**config.mk**
```make
export PLATFORM = asap7
export DESIGN_NAME = alarm_mode
export DESIGN_NICKNAME = d
export VERILOG_FILES = /design/src/rtl/alarm_mode.sv
export SDC_FILE = /design/constraint.sdc
export NUM_CORES = 1
export LEC_CHECK = 0
export BUFFER_PORTS_ARGS = -buffer_cell BUFx2_ASAP7_75t_R
export CORE_MARGIN = 1.5
export CORE_UTILIZATION = 51
export CORNER = BC
export DETAILED_ROUTE_END_ITERATION = 6
export PLACE_DENSITY = 0.76
export SLEW_MARGIN = 10
export SYNTH_ARGS = -nofsm -noshare
export SYNTH_HDL_FRONTEND = slang
export SYNTH_SLANG_ARGS = --single-unit
export TNS_END_PERCENT = 10
```
**constraint.sdc**
```tcl
# times in ps, capacitances in fF
create_clock -name clk_2MHz -period 360 [get_ports clk_2MHz]
set_input_delay 54 -clock clk_2MHz [delete_from_list [all_inputs] [get_ports clk_2MHz]]
set_output_delay 54 -clock clk_2MHz [all_outputs]
set_load 1 [all_outputs]
```
**src/rtl/alarm_mode.sv**
```systemverilog
// Alarm-time store and comparator. Holds an HH:MM alarm edited through a
// set/op1/op2 button FSM, watches realTime, and emits a one-cycle
// alarm_fire pulse on each rising edge of the alarm match.
module alarm_mode #(
   parameter int SNOOZE_MIN = 5,
   parameter int DEFAULT_HH = 0,
   parameter int DEFAULT_MM = 0
) (
   input  logic        clk_2MHz,
   input  logic        reset,
   input  logic        ASSERT,
   input  logic        in_set,
   input  logic        in_op1,
   input  logic        in_op2,
   input  logic [20:0] realTime,
   output logic [1:0]  out_state,
   output logic        out_armed,
   output logic [6:0]  outHH,
   output logic [6:0]  outMM,
   output logic [6:0]  outSS,
   output logic [5:0]  out_flick,
   output logic        alarm_fire
);

   typedef enum logic [1:0] {
      ST_VIEW   = 2'd0,
      ST_SET_HH = 2'd1,
      ST_SET_MM = 2'd2,
      ST_BAD    = 2'd3
   } state_t;

   localparam logic [6:0] DEF_HH = 7'(DEFAULT_HH);
   localparam logic [6:0] DEF_MM = 7'(DEFAULT_MM);
   localparam logic [6:0] SNZ    = 7'(SNOOZE_MIN);

   state_t     state_q, state_d;
   logic [6:0] alm_hh_q, alm_hh_d, alm_mm_q, alm_mm_d;
   logic [6:0] w_hh_q, w_hh_d, w_mm_q, w_mm_d;
   logic       armed_q, armed_d;
   logic       match_d_q, match;
   logic       fire_q, fire_d;
   logic [6:0] disp_hh_q, disp_hh_d, disp_mm_q, disp_mm_d;
   logic [5:0] flick_q, flick_d;
   logic       ev_set, ev_op1, ev_op2;
   logic [6:0] snz_mm;

   // Button decode, FSM next state, display selection and alarm compare.
   always_comb begin
      // One event per cycle: set beats op1 beats op2.
      ev_set = ASSERT & in_set;
      ev_op1 = ASSERT & in_op1 & ~in_set;
      ev_op2 = ASSERT & in_op2 & ~in_set & ~in_op1;
      // Max 59+59 = 118, fits in 7 bits.
      snz_mm = alm_mm_q + SNZ;

      state_d  = state_q;
      alm_hh_d = alm_hh_q;
      alm_mm_d = alm_mm_q;
      w_hh_d   = w_hh_q;
      w_mm_d   = w_mm_q;
      armed_d  = armed_q;

      case (state_q)
         ST_VIEW: begin
            if (ev_set) begin
               w_hh_d  = alm_hh_q;
               w_mm_d  = alm_mm_q;
               state_d = ST_SET_HH;
            end else if (ev_op1) begin
               armed_d = ~armed_q;
            end else if (ev_op2 && armed_q) begin
               if (snz_mm >= 7'd60) begin
                  alm_mm_d = snz_mm - 7'd60;
                  alm_hh_d = (alm_hh_q == 7'd23) ? 7'd0 : alm_hh_q + 7'd1;
               end else begin
                  alm_mm_d = snz_mm;
               end
            end
         end
         ST_SET_HH: begin
            if (ev_set)      state_d = ST_SET_MM;
            else if (ev_op1) w_hh_d = (w_hh_q == 7'd23) ? 7'd0 : w_hh_q + 7'd1;
            else if (ev_op2) w_hh_d = (w_hh_q == 7'd0) ? 7'd23 : w_hh_q - 7'd1;
         end
         ST_SET_MM: begin
            if (ev_set) begin
               alm_hh_d = w_hh_q;
               alm_mm_d = w_mm_q;
               armed_d  = 1'b1;
               state_d  = ST_VIEW;
            end else if (ev_op1) begin
               w_mm_d = (w_mm_q == 7'd59) ? 7'd0 : w_mm_q + 7'd1;
            end else if (ev_op2) begin
               w_mm_d = (w_mm_q == 7'd0) ? 7'd59 : w_mm_q - 7'd1;
            end
         end
         default: state_d = ST_VIEW;
      endcase

      // Display follows the next state so it lines up with out_state.
      disp_hh_d = alm_hh_d;
      disp_mm_d = alm_mm_d;
      flick_d   = 6'b000000;
      case (state_d)
         ST_SET_HH: begin
            disp_hh_d = w_hh_d;
            disp_mm_d = w_mm_d;
            flick_d   = 6'b110000;
         end
         ST_SET_MM: begin
            disp_hh_d = w_hh_d;
            disp_mm_d = w_mm_d;
            flick_d   = 6'b001100;
         end
         default: ;
      endcase

      // Compare against the committed alarm only; edits never disturb it.
      match  = (realTime == {alm_hh_q, alm_mm_q, 7'd0});
      fire_d = armed_q & match & ~match_d_q;
   end

   // State and output registers; match history starts at 1 to block a fire right after reset.
   always_ff @(posedge clk_2MHz or posedge reset) begin
      if (reset) begin
         state_q   <= ST_VIEW;
         alm_hh_q  <= DEF_HH;
         alm_mm_q  <= DEF_MM;
         w_hh_q    <= DEF_HH;
         w_mm_q    <= DEF_MM;
         armed_q   <= 1'b0;
         match_d_q <= 1'b1;
         fire_q    <= 1'b0;
         disp_hh_q <= DEF_HH;
         disp_mm_q <= DEF_MM;
         flick_q   <= 6'b000000;
      end else begin
         state_q   <= state_d;
         alm_hh_q  <= alm_hh_d;
         alm_mm_q  <= alm_mm_d;
         w_hh_q    <= w_hh_d;
         w_mm_q    <= w_mm_d;
         armed_q   <= armed_d;
         match_d_q <= match;
         fire_q    <= fire_d;
         disp_hh_q <= disp_hh_d;
         disp_mm_q <= disp_mm_d;
         flick_q   <= flick_d;
      end
   end

   assign out_state  = state_q;
   assign out_armed  = armed_q;
   assign outHH      = disp_hh_q;
   assign outMM      = disp_mm_q;
   assign outSS      = 7'd0;
   assign out_flick  = flick_q;
   assign alarm_fire = fire_q;

endmodule

```
==> results of run 1 <==
==> final cells by class <==
cell class / instances / area (µm²)
fillers: 620 / 49.3
multi-input cells: 310 / 35.2
flip-flops and latches: 47 / 17.8
repair buffers: 52 / 3.85
tie cells: 56 / 2.45
well taps: 78 / 2.27
inverters: 46 / 2.06
clock buffers: 6 / 0.583
clock inverters: 2 / 0.146
==> routing by layer <==
layer	vias to the layer above	wire length, µm
M7	-	0
M6	0	1
M5	2	47
M4	50	156
M3	413	718
M2	2546	478
M1	1693	-
==> cell usage after synthesis, drive strengths merged, types with 4 or more instances <==
cell / n / area (µm²)
OA22: 11 / 1.60
NAND2: 25 / 2.19
OR5: 13 / 1.52
AO21: 26 / 2.27
OAI22: 14 / 2.04
AO221: 4 / 0.583
OAI21: 11 / 1.28
XNOR2: 25 / 4.01
OR3: 21 / 1.84
OA211: 12 / 1.40
NOR2: 15 / 1.31
AND4: 11 / 1.14
AND3: 20 / 1.75
AND5: 7 / 0.991
OA21: 22 / 2.25
BUF: 58 / 4.43
OR2: 13 / 1.22
AND2: 13 / 1.14
OR4: 19 / 1.94
DFFASRHQN: 47 / 17.8
NAND3: 5 / 0.933
INV: 46 / 2.06
==> metrics by stage <==
step           setup slack (ps)  power [mW]
2_1_floorplan               124        1.22
3_3_place_gp               99.5        1.30
3_5_place_dp               93.1        1.30
4_1_cts                    88.1        1.41
5_1_grt                    79.0        1.47
6_report                   84.1        1.42
==> cells by family after synthesis <==
family	after synthesis	share of synthesized area, %
XOR/XNOR	27	7.26
AND/OR/NAND/NOR	163	27.0
buffers and inverters	104	10.9
AO/OA/AOI/OAI	120	24.8
flip-flops	47	29.9
other	2	0.147
==> worst max-delay path, cell delays in order, from the launching register on <==
cell and delay, ps:
DFFASRHQNx1 80, INVx2 31, OR3x1 64, OA211x2 49
OR3x1 24, OA21x2 18
==> registers in the layout, indices dropped and copies added, names as in the netlist <==
register    flops
outMM           7
alm_hh_q        7
out_state       2
w_hh_q          7
alarm_fire      1
match_d_q       1
alm_mm_q        7
w_mm_q          7
outHH           7
out_armed       1
==> power breakdown <==
part	total, mW	internal, mW	switching (mW)
combinational	0.846	0.435	0.411
sequential	0.464	0.291	0.173
clock	0.108	0.0402	0.0683
total	1.42	0.766	0.653
==> worst min-delay path by stage <==
stage | start | endpoint | slack, ps | cells past startpoint
after floorplan | match_d_q$_DFF_PP1_ | alarm_fire$_DFF_PP0_ | 37 | 1
after global placement | match_d_q$_DFF_PP1_ | alarm_fire$_DFF_PP0_ | 38 | 1
after detailed placement | match_d_q$_DFF_PP1_ | alarm_fire$_DFF_PP0_ | 39 | 1
after CTS | realTime[1] | match_d_q$_DFF_PP1_ | 36 | 4
after global routing | reset | w_mm_q[3]$_DFF_PP0_ | 35 | 3
final | reset | w_mm_q[2]$_DFF_PP0_ | 34 | 3
==> out/qor.csv, run 1 <==
stage,metric,value,unit
logic_synthesis,Syn Area/Cell,0.129,µm²
final_layout,most frequent cells in the layout,"BUFx2 (49), DFFASRHQNx1 (47), TIEHIx1 (47)",
die,Die H,13.8,µm
timing,smallest hold slack,34.1,ps
worst_setup_path,CP required,400,ps
clocking,setup bufs post-CTS,0,
flow_run,max cap viols,0,
timing,final slew viol count,0,
final_layout,Non-Filler Instances,597,
power,Pwr per Cell Area,22000,mW/mm²
worst_setup_path,Worst R2R Path Depth,5,
die,die area,191,µm²
final_layout,Post-Route Utilization,56.6,%
worst_setup_path,Worst Setup EP,outMM[0]$_DFF_PP0_,
logic_synthesis,Synth Flop Type,DFFASRHQNx1,
clocking,Max Buffers Root-to-Sink,2,
timing,final period utilization,76.6,%
global_routing,largest net degree at the start of global routing,48,
place,Placed Cells,589,
worst_setup_path,Crit Path Max Fanout,16,
detailed_routing,routed wire length,1400,µm
worst_setup_path,Worst setup EP type,flip-flop,
final_layout,Antenna Cells,0,
place,Final Wtd Congestion,0.576,
timing,slew of the pin with the lowest slew margin,130,ps
min_path,Hold Crit Class,input pin to async pin,
detailed_routing,drt pass-1 iters,4,
worst_setup_path,Crit. Startpoint,out_state[0]$_DFF_PP0_,
outcome,outcome,completed,
detailed_routing,DRT iter0 DRCs,126,
timing,Final Hold Vio Count,0,
global_routing,first-pass GRT wire length,2220,µm
global_routing,all-layer global routing usage,8.66,%
clocking,CTS tree,done,
die,initial core utilization,52.4,%
clocking,clk sink count,47,
worst_setup_path,reg2reg setup slack,84,ps
die,placeable core area,114,µm²
die,# IOs,58,
power,Static Leak,33.5,nW
clocking,TritonCTS Buffers,5,
logic_synthesis,number of synthesized register bits,47,
detailed_routing,drt via density,7.88,
final_layout,area grow syn2layout,8.02,%
timing,fmax,3630,MHz
global_routing,M4 Resource Use GR,1.86,%
worst_setup_path,Setup CP Type,flip-flop to flip-flop,
detailed_routing,vias post-DR,4704,
clocking,Hold Buf Count CTS,0,
place,count of input and output buffers,48,
worst_setup_path,CP Launch Type,flip-flop,
logic_synthesis,mapped cell area,59.6,µm²
timing,Slew HR,59.5,%
global_routing,vias in the first global route,4227,
detailed_routing,ANT nets after route,0,
timing,Layout Skew,3.48,ps
clocking,clock-pin slew on the worst setup and hold paths,22,ps
place,DP HPWL,1040,µm
logic_synthesis,post-synth cell types,45,
timing,final setup vio count,0,
logic_synthesis,Synth async-reset ratio,100,%
global_routing,routing usage on M2,19.7,%
power,VDD IR-drop max,7.92,mV
clocking,Worst-Skew Late Latency,45,ps
logic_synthesis,Synth Warn #,1,
final_layout,Final nets,545,
die,Row Count,39,
die,Die W,13.8,µm
global_routing,GRT overflow,0,
final_layout,fin area,64.4,µm²
clocking,# resized after CTS,0,
detailed_routing,DRC violations left,0,
clocking,root buf cell,BUFx4,
worst_setup_path,Critical R2R Launch,out_state[0]$_DFF_PP0_,
worst_setup_path,Reg-to-Reg End,outMM[0]$_DFF_PP0_,
final_layout,share of cells above drive strength 1,33.1,%
global_routing,layer with the highest usage,M2,
logic_synthesis,Synth Instances,463,
final_layout,"most common cell after layout, fill and taps aside",BUFx2,
worst_setup_path,CP arrival,316,ps
detailed_routing,Routed WL per cell,2.35,µm
place,Post-DP Area,63.7,µm²
logic_synthesis,post-synthesis sequential area ratio,29.9,%
timing,RSZ-0062 raised after global routing,false,
global_routing,grt M3 use,18.1,%
timing,Final min period,276,ps
timing,post-route setup TNS,0,ps
clocking,# H-tree levels,2,
Power figures use the tool's default switching activity.
==> run 2: changes to the inputs <==
- ABC_AREA: not set -> 1
- PLACE_DENSITY: 0.76 -> 0.79
- clock period: 360 -> 243 ps (I/O delays scaled with it)
==> run 2 against run 1 <==
Compared with the run above:
- worst hold slack worse by 17 ps
- final area grew 3.4%
- setup slack worse by 78 ps
- critical path depth is 5 higher
- clock skew is 0.67 ps higher
- fmax grew 16%
- critical endpoint is now outHH[0]$_DFF_PP0_
==> out/qor.csv, run 2 <==
stage,metric,value,unit,change
worst_setup_path,Most common cell on crit path,OAI21x1,,
detailed_routing,DRC violations left,0,,unchanged
die,Die H,13.7,µm,-1.0%
global_routing,GRT overflow,0,,unchanged
global_routing,largest net degree at the start of global routing,26,,-46%
power,Pwr per Cell Area,28900,mW/mm²,+31%
worst_setup_path,Crit Path Max Fanout,8,,-8
worst_setup_path,CP Launch Type,flip-flop,,
worst_setup_path,Bufs and invs on worst path,2,,+1
detailed_routing,Routed WL per cell,1.91,µm,-19%
timing,Layout Skew,4.15,ps,+0.673 ps
logic_synthesis,Yosys top cell by area,DFFASRHQNx1,,
detailed_routing,ANT nets after route,0,,unchanged
logic_synthesis,synth cell count leaders,"INVx1 (77), DFFASRHQNx1 (47), AOI21x1 (42)",,
logic_synthesis,post-synthesis sequential area ratio,30.7,%,+0.80 points
worst_setup_path,"slowest stage delay, CP",56,ps,-24 ps
timing,final slew viol count,0,,unchanged
worst_setup_path,"delay-heaviest family, CP",compound AO/OA/AOI/OAI gates,,
power,overall power,1.92,mW,+36%
final_layout,fin area,66.6,µm²,+3.4%
min_path,Hold Crit Class,input pin to flip-flop,,
logic_synthesis,Syn Area/Cell,0.123,µm²,-4.7%
clocking,clk sink count,47,,unchanged
logic_synthesis,xor/xnor share of the synthesized area,7.46,%,+0.20 points
detailed_routing,routed wire length,1250,µm,-11%
timing,Final Hold Vio Count,0,,unchanged
logic_synthesis,largest family of logic cells by synthesized area,compound AO/OA/AOI/OAI gates,,
timing,Slew HR,60.2,%,+0.73 points
worst_setup_path,CP arrival,267,ps,-49 ps
place,Post-DP Area,65.6,µm²,+3.0%
worst_setup_path,Setup CP Type,flip-flop to flip-flop,,
flow_run,max cap viols,0,,unchanged
detailed_routing,drt pass-1 iters,4,,unchanged
clocking,root buf cell,BUFx4,,
logic_synthesis,most frequent cell after synthesis,INVx1,,
die,Row Count,39,,unchanged
logic_synthesis,number of synthesized register bits,47,,unchanged
logic_synthesis,post-synthesis compound-gate area fraction,27.3,%,+2.5 points
place,count of input and output buffers,48,,unchanged
final_layout,most frequent cells in the layout,"INVx1 (77), BUFx2 (48), DFFASRHQNx1 (47), TIEHIx1 (47), AOI21x1 (42)",,
logic_synthesis,Synth Flop Type,DFFASRHQNx1,,
clocking,Worst-Skew Late Latency,45,ps,about the same
final_layout,"most common cell after layout, fill and taps aside",INVx1,,
clocking,CTS tree,done,,
die,die area,187,µm²,-2.1%
logic_synthesis,adder-cell area share of the yosys netlist,0,%,unchanged
logic_synthesis,area share of the largest cell type after synthesis,30.7,%,+0.80 points
detailed_routing,DRT iter0 DRCs,100,,-21%
logic_synthesis,Synth Warn #,1,,unchanged
global_routing,all-layer global routing usage,8.17,%,-0.49 points
final_layout,Final nets,603,,+11%
clocking,Max Buffers Root-to-Sink,2,,unchanged
logic_synthesis,Synth async-reset ratio,100,%,unchanged
logic_synthesis,simple-gate share of the synthesized area,23.7,%,-3.4 points
logic_synthesis,mapped cell area,58.1,µm²,-2.6%
worst_setup_path,worst path cell trace,"OAI21x1, NAND2x2, XOR2x2, INVx3, NOR2x2, OAI21x1, BUFx3, NAND2x1, AOI21x1, OAI21x1",,
timing,slew of the pin with the lowest slew margin,127,ps,-2.33 ps
final_layout,share of cells above drive strength 1,26.6,%,-6.6 points
worst_setup_path,CP required,273,ps,-127 ps
logic_synthesis,top post-synthesis cells by area,"DFFASRHQNx1 (31%), AOI21x1 (8.4%), XOR2x2 (7.5%)",,
detailed_routing,vias post-DR,4481,,-4.7%
timing,fmax,4220,MHz,+16%
timing,final period utilization,97.5,%,+21 points
place,DP HPWL,1040,µm,+0.78%
final_layout,Antenna Cells,0,,unchanged
final_layout,area grow syn2layout,14.7,%,
clocking,clock-pin slew on the worst setup and hold paths,23,ps,about the same
global_routing,first-pass GRT wire length,1980,µm,-11%
timing,Final min period,237,ps,-39.0 ps
worst_setup_path,Worst setup EP type,flip-flop,,
power,Static Leak,35.7,nW,+6.7%
timing,RSZ-0062 raised after global routing,true,,
clocking,# H-tree levels,2,,unchanged
timing,final setup vio count,0,,unchanged
worst_setup_path,CP max stage cell,DFFASRHQNx1,,
die,initial core utilization,51.8,%,-0.59 points
final_layout,FILL cells,610,,-1.6%
place,Final Wtd Congestion,0.557,,-3.3%
die,# IOs,58,,unchanged
power,VDD IR-drop max,10.5,mV,+33%
die,placeable core area,112,µm²,-1.5%
final_layout,Post-Route Utilization,59.5,%,+2.8 points
logic_synthesis,post-synth cell types,36,,-20%
clocking,TritonCTS Buffers,5,,unchanged
logic_synthesis,Synth Instances,473,,+2.2%
detailed_routing,drt via density,6.85,,-13%
die,Die W,13.7,µm,-1.0%
global_routing,vias in the first global route,4231,,+0.095%
outcome,outcome,completed,,
[run 2: layout make-up]
type                    instances  area (µm²)  share of cell area (%)
multi-input cells             311        34.1                    51.1
flip-flops and latches         47        17.8                    26.7
repair buffers                 69        5.39                    8.10
inverters                      86        3.95                    5.93
tie cells                      56        2.45                    3.68
well taps                      78        2.27                    3.41
clock buffers                   5       0.510                   0.766
clock inverters                 2       0.160                   0.241
[run 2: path summary, 6_finish.rpt]
| kind | start | endpoint | slack (ps) | depth (start not counted) |
|---|---|---|---|---|
| min in group asynchronous | reset | outHH[3]$_DFF_PP0_ | 18 | 2 |
| setup / recovery | alm_mm_q[1]$_DFF_PP0_ | outHH[0]$_DFF_PP0_ | 6 | 10 |
| setup reg to reg | alm_mm_q[1]$_DFF_PP0_ | outHH[0]$_DFF_PP0_ | 6 | 10 |
| hold reg to reg | match_d_q$_DFF_PP1_ | alarm_fire$_DFF_PP0_ | 38 | 1 |
| max in group asynchronous | reset | w_mm_q[3]$_DFF_PP0_ | 155 | 3 |
| hold / removal | realTime[5] | match_d_q$_DFF_PP1_ | 17 | 4 |
[run 2: where the power goes]
| part | internal, mW | switching, mW | leakage, nW | total [mW] |
|---|---|---|---|---|
| Combinational | 0.529 | 0.737 | 30.2 | 1.27 |
| Clock | 0.0546 | 0.0983 | 0.495 | 0.153 |
| Sequential | 0.390 | 0.115 | 5.01 | 0.505 |
[run 2: kinds of logic after synthesis]
family | after synthesis
other | 2
AO/OA/AOI/OAI | 144
buffers and inverters | 113
flip-flops | 47
AND/OR/NAND/NOR | 140
XOR/XNOR | 27
[run 2: layer usage]
metal	track usage, %	part of all wire (%)	routed length [µm]	vias up
M1	-	-	-	1697
M2	17.0	32	403	2432
M3	18.5	54	672	295
M4	1.25	8.4	105	53
M5	2.66	5.1	64	2
M6	0	0	0	2
M7	0	0	0	-
[run 2: metrics by stage]
step                std cells  hold slack (ps)  setup TNS (ps)  worst slack [ps]
floorplan                 527             37.8               0              13.6
global placement          644             38.4               0              10.6
detailed placement        644             38.1               0              6.35
CTS                       651             18.4               0              3.55
global route              654             19.0           -14.3             -3.43
finish                    654             17.3               0              6.12
[run 2: what timing repair did]
action | in CTS | in global routing
hold buffers | 0 | 0
resized for setup | 0 | 1
setup buffers | 0 | 3
hold endpoints to repair | 0 | 0
endpoints found under the setup margin | 0 | 8
[run 2: worst register-to-register path: stages, from the launching register on]
cell	delay, ps
DFFASRHQNx1	56
OAI21x1	31
NAND2x2	12
XOR2x2	34
INVx3	8
NOR2x2	11
OAI21x1	22
BUFx3	22
NAND2x1	8
AOI21x1	11
OAI21x1	10
==> run 3: changes to the inputs <==
- CELL_PAD_IN_SITES_DETAIL_PLACEMENT: not set -> 0
- CELL_PAD_IN_SITES_GLOBAL_PLACEMENT: not set -> 1
- CORE_UTILIZATION: 51 -> 42
- PLACE_DENSITY: 0.79 -> 0.82
==> run 3 against run 2 <==
Compared with the run above:
- die area up 17%
- first-iteration DRC count increased by 60%
- final cell count rose by 2.1%
- routed wire length is 3.3% higher
- fmax down 0.40%
- worst hold slack lost 15 ps
- clock power rose by 22%
- setup slack worse by 0.96 ps
- via count about the same
- critical endpoint unchanged
- largest cell class unchanged
- largest power group unchanged
==> out/qor.csv, run 3 (synthesis results as in run 2) <==
stage,metric,value,unit,change
outcome,outcome,completed,,
global_routing,GRT overflow,0,,unchanged
worst_setup_path,"delay-heaviest family, CP",compound AO/OA/AOI/OAI gates,,
worst_setup_path,Worst setup EP type,flip-flop,,
die,placeable core area,136,µm²,+21%
die,Die H,14.8,µm,+8.0%
worst_setup_path,CP Launch Type,flip-flop,,
place,DP HPWL,1070,µm,+2.1%
timing,Slew HR,78.9,%,+19 points
place,Placed Cells,655,,+1.7%
die,Die W,14.8,µm,+8.0%
detailed_routing,ANT nets after route,0,,unchanged
final_layout,fin area,67.6,µm²,+1.5%
final_layout,share of cells above drive strength 1,27.3,%,+0.76 points
die,initial core utilization,42.7,%,-9.2 points
final_layout,Final nets,608,,+0.83%
clocking,# H-tree levels,2,,unchanged
detailed_routing,vias post-DR,4484,,+0.067%
clocking,root buf cell,BUFx4,,
timing,final setup vio count,0,,unchanged
timing,Final Hold Vio Count,0,,unchanged
clocking,CTS tree,done,,
place,Post-DP Area,66.1,µm²,+0.76%
place,Setup WS pre-CTS,5.02,ps,-1.34 ps
final_layout,Post-Route Utilization,49.7,%,-9.8 points
power,overall power,1.98,mW,+2.8%
place,count of input and output buffers,48,,unchanged
power,VDD IR-drop max,7.53,mV,-28%
timing,setup slack after layout,5.17,ps,-0.957 ps
worst_setup_path,"slowest stage delay, CP",55,ps,about the same
place,Final Wtd Congestion,0.539,,-3.2%
detailed_routing,drt pass-1 iters,3,,-1
detailed_routing,DRC violations left,0,,unchanged
final_layout,Antenna Cells,0,,unchanged
worst_setup_path,Crit Path Max Fanout,4,,-4
global_routing,vias in the first global route,4179,,-1.2%
timing,RSZ-0062 raised after global routing,true,,
worst_setup_path,Setup CP Type,flip-flop to flip-flop,,
worst_setup_path,worst path cell trace,"OAI21x1, NAND2x2, XOR2x2, BUFx6f, NAND3x2, AOI21x1, NAND2x1, AND2x2, AOI21x1, OAI21x1",,
worst_setup_path,CP arrival,268,ps,about the same
clocking,Hold Buf Count CTS,0,,unchanged
die,# IOs,58,,unchanged
clocking,Max Buffers Root-to-Sink,2,,unchanged
timing,final period utilization,97.9,%,+0.39 points
flow_run,max cap viols,0,,unchanged
die,Row Count,43,,+10%
global_routing,largest net degree at the start of global routing,26,,unchanged
clocking,Worst-Skew Late Latency,44,ps,about the same
worst_setup_path,CP required,274,ps,about the same
detailed_routing,routed wire length,1290,µm,+3.3%
detailed_routing,Routed WL per cell,1.93,µm,+1.1%
detailed_routing,drt via density,6.71,,-2.0%
final_layout,Non-Filler Instances,668,,+2.1%
clocking,clk sink count,47,,unchanged
detailed_routing,DRT iter0 DRCs,160,,+60%
final_layout,"most common cell after layout, fill and taps aside",INVx1,,
clocking,clock-pin slew on the worst setup and hold paths,20,ps,-3 ps
min_path,Hold Crit Class,input pin to async pin,,
final_layout,area grow syn2layout,16.4,%,
power,Static Leak,36.6,nW,+2.3%
die,die area,218,µm²,+17%
timing,fmax,4200,MHz,-0.40%
final_layout,most frequent cells in the layout,"INVx1 (77), BUFx2 (49), DFFASRHQNx1 (47), TIEHIx1 (47), AOI21x1 (42)",,
global_routing,all-layer global routing usage,7.30,%,-0.87 points
timing,final slew viol count,0,,unchanged
power,Pwr per Cell Area,29200,mW/mm²,+1.3%
worst_setup_path,CP max stage cell,DFFASRHQNx1,,
global_routing,first-pass GRT wire length,2020,µm,+2.1%
timing,Layout Skew,2.88,ps,-1.27 ps
timing,Final min period,238,ps,+0.957 ps
worst_setup_path,Bufs and invs on worst path,1,,-1
timing,slew of the pin with the lowest slew margin,67.4,ps,-59.9 ps
clocking,TritonCTS Buffers,5,,unchanged
[run 3: report_power, final]
group | leakage, nW | internal [mW] | switching [mW]
Sequential | 5.01 | 0.390 | 0.114
Clock | 0.728 | 0.0917 | 0.0950
Combinational | 30.8 | 0.546 | 0.740
[run 3: repair_timing]
item	in CTS	in global routing
setup endpoints to repair	0	11
resized for setup	0	1
setup buffers	0	5
[run 3: layer usage]
layer	up-vias	wire length [µm]	track usage, %
M1	1708	-	-
M2	2461	454	15.6
M3	263	673	15.9
M4	52	100	1.77
M5	0	60	1.99
M6	0	0	0
M7	-	0	0
[run 3: stage by stage]
step / hold slack, ps / setup TNS [ps]
global route: 2.00 / -5.77
floorplan: 37.8 / 0
finish: 2.33 / 0
global placement: 38.6 / 0
CTS: 3.22 / 0
detailed placement: 38.9 / 0
[run 3: path summary, 6_finish.rpt]
path,from,to,slack (ps),cells past startpoint
setup / recovery,alm_mm_q[1]$_DFF_PP0_,outHH[0]$_DFF_PP0_,5,10
hold / removal,reset,alm_hh_q[6]$_DFF_PP0_,2,2
setup reg to reg,alm_mm_q[1]$_DFF_PP0_,outHH[0]$_DFF_PP0_,5,10
hold reg to reg,match_d_q$_DFF_PP1_,alarm_fire$_DFF_PP0_,38,1
max in group asynchronous,reset,match_d_q$_DFF_PP1_,174,3
min in group clk_2MHz,realTime[5],match_d_q$_DFF_PP1_,20,4
[run 3: worst register-to-register path: stages, from the launching register on]
cell	delay, ps
DFFASRHQNx1	55
OAI21x1	31
NAND2x2	12
XOR2x2	26
BUFx6f	16
NAND3x2	14
AOI21x1	18
NAND2x1	16
AND2x2	17
AOI21x1	9
OAI21x1	10
[run 3: layout make-up]
cell class                      count  area, µm²
Fill cell                         757       68.4
Inverter                           86       3.95
Timing Repair Buffer               74       5.89
Sequential cell                    47       17.8
Tie cell                           56       2.45
Multi-Input combinational cell    311       34.1
Tap cell                           86       2.51
Clock buffer                        8      0.933
